`config.mk`:
```
export PLATFORM = ihp-sg13g2
export DESIGN_NAME = serial_subtractor
export DESIGN_NICKNAME = d
export VERILOG_FILES = /design/src/rtl/sub_pkg.sv /design/src/rtl/digit_subtractor.sv /design/src/rtl/serial_subtractor.sv
export SDC_FILE = /design/constraint.sdc
export NUM_CORES = 1
export LEC_CHECK = 0
export ABC_AREA = 1
export BUFFER_PORTS_ARGS = -buffer_cell sg13g2_buf_2
export CORE_UTILIZATION = 45
export CTS_CLUSTER_SIZE = 5
export DETAILED_ROUTE_END_ITERATION = 10
export PLACE_DENSITY = 0.79
export SYNTH_ARGS = -nofsm -noshare
export SYNTH_HDL_FRONTEND = slang
export SYNTH_HIERARCHICAL = 1
export SYNTH_SLANG_ARGS = --single-unit
```
`constraint.sdc`:
```
create_clock -name clk -period 1.4 [get_ports clk]
set_clock_uncertainty 0.1 [all_clocks]
set_input_delay 0.14 -clock clk [delete_from_list [all_inputs] [get_ports clk]]
set_output_delay 0.14 -clock clk [all_outputs]
set_load 0.01 [all_outputs]
```
`src/rtl/sub_pkg.sv`:
```
// Shared constants for the serial subtractor.
// Holds the FSM encoding and the counter width helper.
package sub_pkg;

  localparam logic [1:0] S_IDLE = 2'd0;
  localparam logic [1:0] S_RUN  = 2'd1;
  localparam logic [1:0] S_DONE = 2'd2;

  function automatic int cnt_w(input int n);
    return (n > 1) ? $clog2(n) : 1;
  endfunction

endpackage

```
`src/rtl/digit_subtractor.sv`:
```
// Combinational DIGIT-bit ripple subtractor.
// Also exposes the borrow into the top bit for overflow detection.
module digit_subtractor #(
  parameter int DIGIT = 4
) (
  input  logic [DIGIT-1:0] a,
  input  logic [DIGIT-1:0] b,
  input  logic             bin,
  output logic [DIGIT-1:0] diff,
  output logic             bout,
  output logic             bmsb
);

  logic [DIGIT:0] c;

  assign c[0] = bin;

  for (genvar i = 0; i < DIGIT; i++) begin : g_bit
    assign diff[i] = a[i] ^ b[i] ^ c[i];
    assign c[i+1]  = (~a[i] & b[i])
                   | (~a[i] & c[i])
                   | (b[i] & c[i]);
  end

  assign bout = c[DIGIT];
  assign bmsb = c[DIGIT-1];

endmodule

```
`src/rtl/serial_subtractor.sv`:
```
// Multi-cycle a - b - bin, DIGIT bits per clock.
// Valid/ready on both sides; result and flags held in DONE.
import sub_pkg::*;

module serial_subtractor #(
  parameter int WIDTH = 32,
  parameter int DIGIT = 4
) (
  input  logic             clk,
  input  logic             rst,
  input  logic             in_valid,
  output logic             in_ready,
  input  logic [WIDTH-1:0] a,
  input  logic [WIDTH-1:0] b,
  input  logic             bin,
  output logic             out_valid,
  input  logic             out_ready,
  output logic [WIDTH-1:0] diff,
  output logic             bout,
  output logic             ovf
);

  localparam int N  = WIDTH / DIGIT;
  localparam int CW = cnt_w(N);

  logic [1:0]       state;
  logic [WIDTH-1:0] a_sh;
  logic [WIDTH-1:0] b_sh;
  logic [WIDTH-1:0] diff_nx;
  logic             brw;
  logic [CW-1:0]    cnt;
  logic [DIGIT-1:0] d_dig;
  logic             d_bout;
  logic             d_bmsb;
  logic             last;

  digit_subtractor #(
    .DIGIT(DIGIT)
  ) u_dig (
    .a   (a_sh[DIGIT-1:0]),
    .b   (b_sh[DIGIT-1:0]),
    .bin (brw),
    .diff(d_dig),
    .bout(d_bout),
    .bmsb(d_bmsb)
  );

  // Result digits enter from the MSB side, so after N
  // shifts the first digit has reached the bottom.
  if (DIGIT == WIDTH) begin : g_one
    assign diff_nx = d_dig;
  end else begin : g_many
    assign diff_nx = {d_dig, diff[WIDTH-1:DIGIT]};
  end

  assign last     = (cnt == CW'(N - 1));
  assign in_ready = (state == S_IDLE);

  always_ff @(posedge clk) begin
    if (rst) begin
      state     <= S_IDLE;
      a_sh      <= '0;
      b_sh      <= '0;
      brw       <= 1'b0;
      cnt       <= '0;
      diff      <= '0;
      bout      <= 1'b0;
      ovf       <= 1'b0;
      out_valid <= 1'b0;
    end else begin
      unique case (1'b1)
        (state == S_IDLE): begin
          if (in_valid) begin
            a_sh  <= a;
            b_sh  <= b;
            brw   <= bin;
            cnt   <= '0;
            state <= S_RUN;
          end
        end
        (state == S_RUN): begin
          diff <= diff_nx;
          a_sh <= a_sh >> DIGIT;
          b_sh <= b_sh >> DIGIT;
          brw  <= d_bout;
          cnt  <= cnt + CW'(1);
          if (last) begin
            bout      <= d_bout;
            ovf       <= d_bout ^ d_bmsb;
            out_valid <= 1'b1;
            state     <= S_DONE;
          end
        end
        (state == S_DONE): begin
          if (out_ready) begin
            out_valid <= 1'b0;
            state     <= S_IDLE;
          end
        end
        default: state <= S_IDLE;
      endcase
    end
  end

endmodule
```
=== Word level (Yosys, flattened, before mapping) ===
Index checks and enable logic that the tools add are counted.

* Reductions and logical operators: 7
* Mux-type cells: 15
* Eq/ne operators: 6
* Bitwise logic cells: 33
* $add $sub $neg: 1

{| class="wikitable"
|+ Operators by type and width
! kind !! count
|-
| one-hot mux 32 bit (2 select lines) || 2
|-
| 2-to-1 mux 32 bit || 2
|-
| bitwise AND 1 bit || 12
|-
| bitwise XOR 1 bit || 9
|-
| bitwise OR 1 bit || 8
|-
| 2-to-1 mux 2 bit || 3
|-
| inequality test 2 bit, second input constant || 3
|-
| one-hot mux 2 bit (3 select lines) || 1
|-
| one-hot mux 3 bit (2 select lines) || 1
|-
| AND reduction 3 bit || 2
|-
| inverter 1 bit || 4
|-
| one-hot mux 1 bit (2 select lines) || 2
|-
| AND reduction 2 bit || 2
|-
| nonzero test 2 bit || 2
|-
| adder 3 x 1 -> 3 bit, second input constant || 1
|-
| == test 3 bit, second input constant || 1
|-
| 2-to-1 mux 1 bit || 3
|-
| 2-to-1 mux 3 bit || 1
|-
| == test 2 x 1 -> 1 bit, second input constant || 1
|-
| == test 2 bit, second input constant || 1
|-
| zero test 2 bit || 1
|}

* Bits in registers: 105
* Output and inout port bits: 36
* Bits of input ports: 69

=== Longest topological paths before layout ===
Gate-level depths: netlist of run 1.

* Depth after elaboration: 14
* Gate-level depth with buffers: 11

=== Hierarchy ===
Netlist of run 1, hierarchy kept.

{| class="wikitable"
|+ Modules (own cells, without submodules)
! module !! cells an instance !! area an instance (µm²) !! sequential area each (µm²) !! instances
|-
| serial_subtractor || 583 || 10117.1 || 5143.8 || 1
|-
| digit_subtractor || 36 || 299.4 || 0.0 || 1
|}

=== Worst setup path after synthesis of run 1 ===
No wires, ideal clock.

* Path type: register -> register
* Start point: register a_sh[0]
* End point: register brw
* Required time: 1179 ps
* Library setup time: 121 ps
* Arrival time: 837 ps
* Buffers on the path: 0
* Period minus slack after synthesis: 1058 ps
* Setup slack: 342 ps
* Stages on the path, launching flop included: 11
* Cell sequence: dfrbpq_1 > inv_2 > nand2_2 > nand2_2 > nand3_1 > nand3_1 > nand3_1 > nand2_1 > nor2b_1 > nor3_1 > nor2_1

* Longest elaborated chain between the ends: 14
* Elaborated cells on any way between the ends: 18

{| class="wikitable"
|+ Ends and longest elaborated chain
! what !! line !! source
|-
| from (decl) || serial_subtractor.sv:27 || <nowiki>logic [WIDTH-1:0] a_sh;</nowiki>
|-
| from (signal assigned) || serial_subtractor.sv:83 || <nowiki>a_sh <= a_sh >> DIGIT;</nowiki>
|-
| inverter 1 bit (*) || digit_subtractor.sv:20, digit_subtractor.sv:21 ||
|-
| bitwise AND 1 bit (on tied branches) || digit_subtractor.sv:20, digit_subtractor.sv:21 ||
|-
| bitwise OR 1 bit (*) || digit_subtractor.sv:21 || <nowiki>| (~a[i] & c[i])</nowiki>
|-
| bitwise OR 1 bit (*) || digit_subtractor.sv:22 || <nowiki>| (b[i] & c[i]);</nowiki>
|-
| bitwise AND 1 bit || digit_subtractor.sv:21 ||
|-
| bitwise OR 1 bit || digit_subtractor.sv:21 ||
|-
| bitwise OR 1 bit (*) || digit_subtractor.sv:22 ||
|-
| bitwise AND 1 bit || digit_subtractor.sv:21 ||
|-
| bitwise OR 1 bit || digit_subtractor.sv:21 ||
|-
| bitwise OR 1 bit (*) || digit_subtractor.sv:22 ||
|-
| bitwise AND 1 bit || digit_subtractor.sv:21 ||
|-
| bitwise OR 1 bit || digit_subtractor.sv:21 ||
|-
| bitwise OR 1 bit (*) || digit_subtractor.sv:22 ||
|-
| via d_bout || serial_subtractor.sv:33 || <nowiki>logic d_bout;</nowiki>
|-
| one-hot mux 1 bit (2 select lines) (*) || serial_subtractor.sv:71 || <nowiki>unique case (1'b1)</nowiki>
|-
| to (signal assigned) || serial_subtractor.sv:76 || <nowiki>brw <= bin;</nowiki>
|-
| to (signal assigned) || serial_subtractor.sv:85 || <nowiki>brw <= d_bout;</nowiki>
|-
| to (decl) || serial_subtractor.sv:30 || <nowiki>logic brw;</nowiki>
|}

Mark *: on every way through the listed nets, which the timed path passes. The rest lies on a longest branch.
A chain may end at the register's enable or synchronous reset.

=== Worst setup path after layout of run 1 ===
* Start point: input in_valid
* End point: register a_sh[15]

* Longest elaborated chain between the ends: 2

{| class="wikitable"
|+ Ends and longest elaborated chain
! what !! line !! source
|-
| from (decl) || serial_subtractor.sv:11 || <nowiki>input logic in_valid,</nowiki>
|-
| inequality test 2 bit (no source line) || -- ||
|-
| AND reduction 2 bit (no source line) || -- ||
|}

Every way passes these cells.

==> results_dict.tcl, run 1 <==
set metrics [dict create \
    max_stage_delay_ps 370 \
    clock-root-buffer "buf_8" \
    first_pass_iters 4 \
    die_y_um 187 \
    cp_slowest_cell "dlygate4sd3_1" \
    routedLengthmetal2_um 11300 \
    syn-cell-area_um2 10400 \
    slew_headroom 0.859 \
    fp.dieArea_um2 35000 \
    fin_crit_ps 1290 \
    reg2reg_from "a_sh[0]$_SDFFE_PP0P_" \
    pin_count 105 \
    drc 0 \
    fin_ws_ps 111 \
    final-max-slew-violation-count 0 \
    run_status "complete, but fails checks" \
    viasPerCell 5.07 \
    violations "fanout limit" \
    rows 39 \
    grt_max_degree 17 \
    syn2layout_area_growth_pct 26.6 \
    drt_iter0_markers 237 \
    fmax_ghz 0.776 \
    finalHoldViolations 0 \
    ctsHtreeMaxLevel 4 \
    drive_gt1_frac 0.258 \
    regToRegSetupSlack_ps 160 \
    yosysUniqueCellTypes 26 \
    cp.required_ps 1470 \
    ir_drop_mv 7.94 \
    final_core_util 0.590 \
    metal4_length_um 339 \
    worstMarginPinSlew_ps 352 \
    vias 4582 \
    synth_commonest_cells "105 x dfrbpq_1, 91 x o21ai_1, 86 x nor2b_1" \
    start_util 0.466 \
    arrival_ps 1360 \
    wl_per_cell_um 21.8 \
    synth_ff_type "dfrbpq_1" \
    yosysSeqAreaShare 0.494 \
    nets 968 \
    cts_buffer_depth 2 \
    cp_max_fo 7 \
    ys_warn_count 4 \
    place_hpwl_um 15100 \
    cp_top_family "buffers and inverters" \
    hp-class "primary input to register" \
    setup_viol 0 \
    min_delay_path_depth 4 \
    synth_top_area_frac 0.494 \
    crit_cells 7 \
    path_class "primary input to register" \
    grt_usage 0.0783 \
    crit_end "a_sh[15]$_SDFFE_PP0P_" \
    antenna_cells 0 \
    grt_first_pass_wirelength_um 31200 \
    grt.overflow.total 0 \
    cts.sinks 105 \
    cts_tree "built" \
    ys_ff_latch 105 \
    grt_pass1_vias 4880 \
    core_area_um2 22400 \
    synthCells 619 \
    dr_wl_metal3_um 8070 \
    path_cells "dlygate4sd3_1, buf_2, o21ai_1, buf_1, buf_1, nor3_2, nor2_1" \
    powerDensity_nw_per_um2 606 \
    critPathLaunch "in_valid" \
    die_x_um 187 \
    drv_cap 0 \
    place_ws_ps 153 \
    wl_um 19700 \
    r2r_cells 11 \
    clock_latency_ps 300 \
    period_share 0.921 \
    yosysMostFrequentCell "dfrbpq_1" \
    fin_hold_ws_ps 10.8 \
    antenna_found_initial 0 \
    gp_congestion 0.514 \
    p_leak_nw 665 \
    crit_buf_inv 4 \
    clk_pin_slew_ps 30 \
    path_common_cell "buf_1" \
    end_kind "register" \
    cts_buffers 17 \
    yosysTopAreaCell "dfrbpq_1" \
    n_tap_cell 0 \
    synth.avg_cell_area_um2 16.8 \
    grt_setup_unrepaired "false" \
    ant_nets 0 \
    setup_tns_ps 0 \
    synthTopCellsByArea "dfrbpq_1 49%, o21ai_1 7.9%, nor3_2 7.8%" \
    portBuffers 104 \
    r2r-end "ovf$_SDFFE_PP0P_" \
    drv_fanout 1 \
    worstSetupStartpointType "primary input" \
]
[metrics by stage]
step / power (mW) / cells / cell area (um2)
6_report: 7.99 / 904 / 13200
3_5_place_dp: 5.36 / 848 / 11900
3_3_place_gp: 5.34 / 848 / 11900
2_1_floorplan: 5.16 / 723 / 11200
4_1_cts: 8.02 / 902 / 13100
5_1_grt: 8.25 / 904 / 13200
[repair_timing]
item                                    CTS  global route
setup buffers                             0             0
hold buffers                             30             2
endpoints found under the setup margin    0             5
hold endpoints to repair                 32             2
resized for setup                         0             2
[flip-flops by register name, indices dropped and copies added, names as in the netlist]
signal	count
b_sh	32
state	2
diff	32
brw	1
bout	1
out_valid	1
a_sh	32
ovf	1
cnt	3
[kinds of logic after synthesis]
group	synth area share
simple gates	0.287
xor+xnor	0.00557
buf+inv	0.0932
compound gates	0.120
flops	0.494
other cells	0.000697
[tightest hold or removal path, stage by stage]
cell and delay [ps]:
buf_2 60, nor2b_2 80, nor3_2 60, nor2_1 40
[area by class of cell]
class	instances	area, um2
sequential	105	5140
fill	1169	9180
multi-input combinational	434	4290
clock buffer	17	749
timing repair buffer	204	2010
inverter	32	187
clock inverter	7	38.1
tie	105	762
[power breakdown]
group | internal [mW] | switching, mW
clock | 1.73 | 0.872
sequential | 4.35 | 0.0902
combinational | 0.450 | 0.495
total | 6.53 | 1.46
[how the worst min path moves through the flow]
stage	endpoint	start
2_1_floorplan	state[0]$_SDFFE_PP0P_	rst
3_3_place_gp	a_sh[30]$_SDFFE_PP0P_	a_sh[30]$_SDFFE_PP0P_
3_5_place_dp	diff[22]$_SDFFE_PP0P_	diff[22]$_SDFFE_PP0P_
4_1_cts	a_sh[2]$_SDFFE_PP0P_	a[2]
5_1_grt	a_sh[22]$_SDFFE_PP0P_	a[22]
6_report	b_sh[17]$_SDFFE_PP0P_	b[17]
[layer usage]
layer / GRT usage / share of wire
Metal2: 0.207 / 0.57
Metal3: 0.116 / 0.41
Metal4: 0 / 0.017
Metal5: 0 / 0
[cells in the final DEF, fill, tap and decap left out]
| cell | instances |
|---|---|
| nand2b_2 | 2 |
| inv_1 | 34 |
| buf_1 | 51 |
| nor3_2 | 50 |
| buf_2 | 119 |
| nor2_1 | 66 |
| dfrbpq_1 | 105 |
| buf_8 | 2 |
| nor2b_1 | 86 |
| buf_4 | 1 |
| inv_4 | 1 |
| nand2b_1 | 1 |
| nor3_1 | 7 |
| buf_16 | 16 |
| xnor2_1 | 3 |
| inv_2 | 4 |
| o21ai_1 | 91 |
| nand2_2 | 7 |
| nand3b_1 | 1 |
| a21oi_1 | 45 |
| nand2_1 | 27 |
| nor2b_2 | 30 |
| tiehi | 105 |
| dlygate4sd3_1 | 32 |
| a21oi_2 | 1 |
| xor2_1 | 1 |
| nand3_1 | 16 |
Note: power is estimated with default switching activity, not from simulation.
==> run 2, diff against run 1 <==
==> constraint.sdc (replaced) <==
create_clock -name clk -period 1.4 [get_ports clk]
set_clock_uncertainty 0.1 [all_clocks]
set_input_delay 0.07 -clock clk [delete_from_list [all_inputs] [get_ports clk]]
set_output_delay 0.07 -clock clk [all_outputs]
set_load 0.01 [all_outputs]
==> run 2 against run 1 <==
Against the previous run:
- the run still ends with fanout limit unresolved
- register-to-register slack got worse by 60 ps
- utilization increased by 2.9 points
- routed wire length increased by 3.2%
- power increased by 0.80%
- clock power about the same
- final cell count increased by 4.6%
- hold slack improved by 190 ps
- clock-buffer cell count unchanged
- global-route usage increased by 0.12 points
- critical endpoint is now out_valid$_SDFFE_PP0P_
==> results_dict.tcl, run 2 (synthesized netlist as in run 1, its figures left out) <==
set metrics [dict create \
    drv_cap 0 \
    end_kind "register" \
    r2r_cells 7 \
    layout_common_cells "112 x buf_2, 105 x dfrbpq_1, 105 x tiehi" \
    setup_tns_ps 0 \
    finalHoldViolations 0 \
    metal4_length_um 534 \
    p_leak_nw 634 \
    arrival_ps 1380 \
    cts.sinks 105 \
    vias 4806 \
    first_pass_iters 4 \
    crit_end "out_valid$_SDFFE_PP0P_" \
    gp_congestion 0.512 \
    hp-class "register to register" \
    slew_headroom 0.919 \
    powerDensity_nw_per_um2 582 \
    portBuffers 104 \
    start_util 0.466 \
    rows 39 \
    worstSetupStartpointType "register" \
    max_stage_delay_ps 370 \
    n_tap_cell 0 \
    grt_first_pass_wirelength_um 31600 \
    cts_resized 0 \
    pwr-share-clk 0.323 \
    ir_drop_mv 9.49 \
    critPathLaunch "state[1]$_SDFFE_PP0P_" \
    regToRegSetupSlack_ps 100 \
    place_hpwl_um 14900 \
    antenna_cells 0 \
    grt_usage 0.0795 \
    core_area_um2 22400 \
    clock_latency_ps 300 \
    switching_share 0.182 \
    r2r-end "out_valid$_SDFFE_PP0P_" \
    grt_setup_unrepaired "false" \
    grt_pass1_vias 4962 \
    fin_crit_ps 1300 \
    drv_fanout 1 \
    die_x_um 187 \
    clock-root-buffer "buf_8" \
    internal-power_mw 6.59 \
    cp_top_family "buffers and inverters" \
    drive_gt1_frac 0.240 \
    path_cells "inv_2, nand2_2, inv_4, buf_4, nand2_2, a21oi_1, dlygate4sd3_1" \
    cp_max_fo 8 \
    fp.dieArea_um2 35000 \
    postCtsSetupRepairBufs 0 \
    dr_wl_metal3_um 8290 \
    reg2reg_from "state[1]$_SDFFE_PP0P_" \
    grt.overflow.total 0 \
    sequentialPowerShare 0.551 \
    final-max-slew-violation-count 0 \
    path_class "register to register" \
    cp_slowest_cell "dlygate4sd3_1" \
    ant_nets 0 \
    crit_cells 7 \
    drc 0 \
    period_share 0.931 \
    cts_buffer_depth 2 \
    wl_per_cell_um 21.5 \
    cp.required_ps 1480 \
    cts_buffers 17 \
    syn2layout_area_growth_pct 32.8 \
    crit_buf_inv 4 \
    drt_iter0_markers 297 \
    reg_top3 "a_sh: 32 flops, b_sh: 32 flops, diff: 32 flops" \
    viasPerCell 5.08 \
    path_common_cell "nand2_2" \
    fmax_ghz 0.768 \
    wl_um 20300 \
    antenna_found_initial 0 \
    violations "fanout limit" \
    final_core_util 0.618 \
    nets 1010 \
    mostFrequentLayoutCell "buf_2" \
    worstMarginPinSlew_ps 203 \
    power.total_mw 8.05 \
    ctsHtreeMaxLevel 4 \
    switchingPower_mw 1.46 \
    cts_tree "built" \
    pin_count 105 \
    grt_max_degree 17 \
    clk_pin_slew_ps 30 \
    setup_viol 0 \
    routedLengthmetal2_um 11500 \
    run_status "complete, but fails checks" \
    pwr-share-comb 0.126 \
    die_y_um 187 \
]
==> run 2: how the worst min path moves through the flow <==
stage / start / slack (ps) / endpoint / cells past startpoint
after floorplan: rst / 20 / state[0]$_SDFFE_PP0P_ / 1
after global placement: rst / 130 / state[0]$_SDFFE_PP0P_ / 2
after detailed placement: rst / 140 / state[0]$_SDFFE_PP0P_ / 2
after CTS: a_sh[29]$_SDFFE_PP0P_ / 200 / a_sh[29]$_SDFFE_PP0P_ / 2
after global routing: rst / 220 / state[0]$_SDFFE_PP0P_ / 3
final: a_sh[31]$_SDFFE_PP0P_ / 200 / a_sh[31]$_SDFFE_PP0P_ / 2
==> run 2: power groups by stage <==
stage          clock network, mW  logic (mW)  registers (mW)
3_5_place_dp                   0       0.886            4.48
3_3_place_gp                   0       0.873            4.47
4_1_cts                     2.65        1.01            4.44
6_report                    2.60        1.01            4.44
5_1_grt                     2.75        1.12            4.46
2_1_floorplan                  0       0.696            4.47
==> run 2: cell type report <==
cell class	count	area, um2
fill	1151	8530
sequential	105	5140
multi-input combinational	434	4290
timing repair buffer	246	2650
tie	105	762
clock buffer	17	749
inverter	32	187
clock inverter	7	38.1
==> run 2: metrics by stage <==
stage / std cells / hold slack, ps / area (um2) / setup slack [ps]
floorplan: 723 / 22.7 / 11200 / 342
global placement: 853 / 132 / 11900 / 241
detailed placement: 853 / 136 / 11900 / 195
CTS: 946 / 201 / 13800 / 92.9
global route: 946 / 219 / 13800 / 5.65
finish: 946 / 202 / 13800 / 97.2
==> run 2: what timing repair did <==
action / in CTS / in global routing
setup endpoints to repair: 0 / 0
hold buffers: 69 / 0
endpoints found under the hold margin: 71 / 0
==> run 2: routing by layer <==
layer | vias to the layer above | part of all wire | track usage
Metal1 | 2658 | - | -
Metal2 | 2061 | 0.57 | 0.209
Metal3 | 87 | 0.41 | 0.118
Metal4 | 0 | 0.026 | 0.000770
Metal5 | - | 0 | 0
==> run 2: worst register-to-register path, stage delays in order (launching register included) <==
cell           delay (ps)
dfrbpq_1              220
inv_2                  50
nand2_2                80
inv_4                  50
buf_4                 130
nand2_2               110
a21oi_1                80
dlygate4sd3_1         370
==> run 3, diff against run 2 <==
Settings changed: ABC_AREA 1 to default, PLACE_DENSITY 0.79 to 0.8.
Clock period 1.4 ns to 1.5 ns, I/O delays scaled along.
==> run 3 against run 2 <==
Against the previous run:
- final cell count decreased by 5.5%
- setup slack improved by 44 ps
- the run still ends with fanout limit unresolved
- utilization is 0.58 points higher
- non-clock buffer count rose by 4
- via count is 1.0% higher
- synthesized cell count decreased by 8.7%
==> results_dict.tcl, run 3 <==
set metrics [dict create \
    worstSetupStartpointType "register" \
    ctsHtreeMaxLevel 4 \
    viasPerCell 5.43 \
    syn2layout_area_growth_pct 35.2 \
    cts_resized 0 \
    first_pass_iters 5 \
    grt_pass1_vias 4824 \
    core_area_um2 21000 \
    cp_max_fo 4 \
    run_status "complete, but fails checks" \
    antenna_found_initial 0 \
    arrival_ps 1410 \
    max_stage_delay_ps 210 \
    p_leak_nw 576 \
    clock-root-buffer "buf_8" \
    cp_slowest_cell "dfrbpq_1" \
    antenna_cells 0 \
    grt_first_pass_wirelength_um 31100 \
    die_y_um 182 \
    cts_buffer_depth 2 \
    fp.dieArea_um2 33000 \
    fin_ws_ps 141 \
    cts.sinks 105 \
    cp.required_ps 1560 \
    n_tap_cell 0 \
    path_class "register to register" \
    yosysMostFrequentCell "nand2_1" \
    place_ws_ps 178 \
    synth_commonest_cells "125 x nand2_1, 105 x dfrbpq_1, 92 x a21oi_1" \
    pin_count 105 \
    synthCells 565 \
    period_share 0.906 \
    wl_per_cell_um 22.0 \
    syn-cell-area_um2 9680 \
    rows 38 \
    path_cells "nand2b_1, a21oi_2, o21ai_1, a221oi_1, a21oi_1, xnor2_1, and2_1, nor3_1" \
    ys_warn_count 4 \
    start_util 0.462 \
    synth_ff_type "dfrbpq_1" \
    final-max-slew-violation-count 0 \
    yosysTopAreaCell "dfrbpq_1" \
    clock_latency_ps 300 \
    metal4_length_um 696 \
    synth.avg_cell_area_um2 17.1 \
    cts_tree "built" \
    drv_fanout 1 \
    gp_congestion 0.538 \
    drt_iter0_markers 314 \
    synthTopCellsByArea "dfrbpq_1 53%, nand2_1 9.4%, a21oi_1 8.6%" \
    slew_headroom 0.928 \
    powerDensity_nw_per_um2 544 \
    die_x_um 182 \
    drc 0 \
    fmax_ghz 0.736 \
    dpl.cell_count 801 \
    place_hpwl_um 14200 \
    yosysSeqAreaShare 0.532 \
    ant_nets 0 \
    mostFrequentLayoutCell "nand2_1" \
    cts_buffers 17 \
    finalHoldViolations 0 \
    yosysUniqueCellTypes 28 \
    portBuffers 104 \
    fin_cells 894 \
    routedLengthmetal2_um 11100 \
    dr_wl_metal3_um 7900 \
    grt_max_degree 17 \
    grt_usage 0.0812 \
    wl_um 19700 \
    end_kind "register" \
    worstMarginPinSlew_ps 181 \
    violations "fanout limit" \
    power.total_mw 7.12 \
    ir_drop_mv 10.7 \
    cp_top_family "compound AO/OA/AOI/OAI gates" \
    grt_setup_unrepaired "false" \
    crit_buf_inv 0 \
    layout_common_cells "125 x nand2_1, 116 x buf_2, 105 x dfrbpq_1, 105 x tiehi, 92 x a21oi_1" \
    ys_ff_latch 105 \
    drive_gt1_frac 0.161 \
    reg_top3 "a_sh: 32 flops, b_sh: 32 flops, diff: 32 flops" \
    setup_tns_ps 0 \
    nets 958 \
    drv_cap 0 \
    setup_viol 0 \
    final_core_util 0.624 \
    grt.overflow.total 0 \
    clk_pin_slew_ps 30 \
    vias 4855 \
    fin_crit_ps 1360 \
    synth_top_area_frac 0.532 \
    hp-class "primary input to register" \
]
[run 3: changes by cell type after synthesis, sizes merged, moves of 8 or more]
cell,previous run,this run
a21oi,46,93
a221oi,0,57
a22oi,0,10
inv,32,62
nand2,34,125
nand3,16,0
nand3b,1,9
nor2,66,12
nor2b,116,4
nor3,57,4
o21ai,91,13
[run 3: layout make-up]
cell class	instances	area, um2
clock buffers	17	749
tie cells	105	762
inverters	62	343
repair buffers	250	2680
fillers	1090	7870
multi-input cells	348	3370
clock inverters	7	38.1
flip-flops and latches	105	5140
[run 3: cells by family after synthesis]
logic type | Yosys count | synth area share
flip-flops | 105 | 0.532
AO/OA/AOI/OAI | 174 | 0.198
other | 1 | 0.000750
multiplexers | 3 | 0.00563
buffers and inverters | 111 | 0.119
XOR/XNOR | 8 | 0.0120
AND/OR/NAND/NOR | 163 | 0.132
[run 3: tightest hold or removal path, stage by stage]
cell	delay [ps]
buf_2	80
inv_1	90
a22oi_1	110
o21ai_1	60
[run 3: through the flow]
| step | hold slack [ps] | area, um2 |
|---|---|---|
| 6_report | 47.3 | 13100 |
| 5_1_grt | 22.7 | 13100 |
| 4_1_cts | 0.698 | 13100 |
| 3_5_place_dp | 159 | 11200 |
| 3_3_place_gp | 155 | 11200 |
| 2_1_floorplan | 87.6 | 10400 |
[run 3: per-layer routing]
| metal | global-route usage | vias up | part of all wire |
|---|---|---|---|
| Metal1 | - | 2569 | - |
| Metal2 | 0.221 | 2128 | 0.56 |
| Metal3 | 0.114 | 158 | 0.40 |
| Metal4 | 0.00286 | 0 | 0.035 |
| Metal5 | 0 | - | 0 |
[run 3: repair_timing]
action                                  in CTS  in global routing
setup buffers                                0                  2
endpoints found under the setup margin       0                  1
hold buffers                                67                  0
endpoints found under the hold margin       67                  0
[run 3: power breakdown]
part | switching [mW] | internal [mW]
clock network | 0.811 | 1.61
registers | 0.0648 | 3.98
logic | 0.332 | 0.321
total | 1.21 | 5.91
[run 3: worst paths after layout]
kind,endpoint,start,slack (ps),cells after the start
hold / removal,b_sh[31]$_SDFFE_PP0P_,in_valid,50,4
hold reg to reg,diff[2]$_SDFFE_PP0P_,diff[2]$_SDFFE_PP0P_,200,2
setup / recovery,ovf$_SDFFE_PP0P_,brw$_SDFFE_PP0P_,140,8
setup reg to reg,ovf$_SDFFE_PP0P_,brw$_SDFFE_PP0P_,140,8
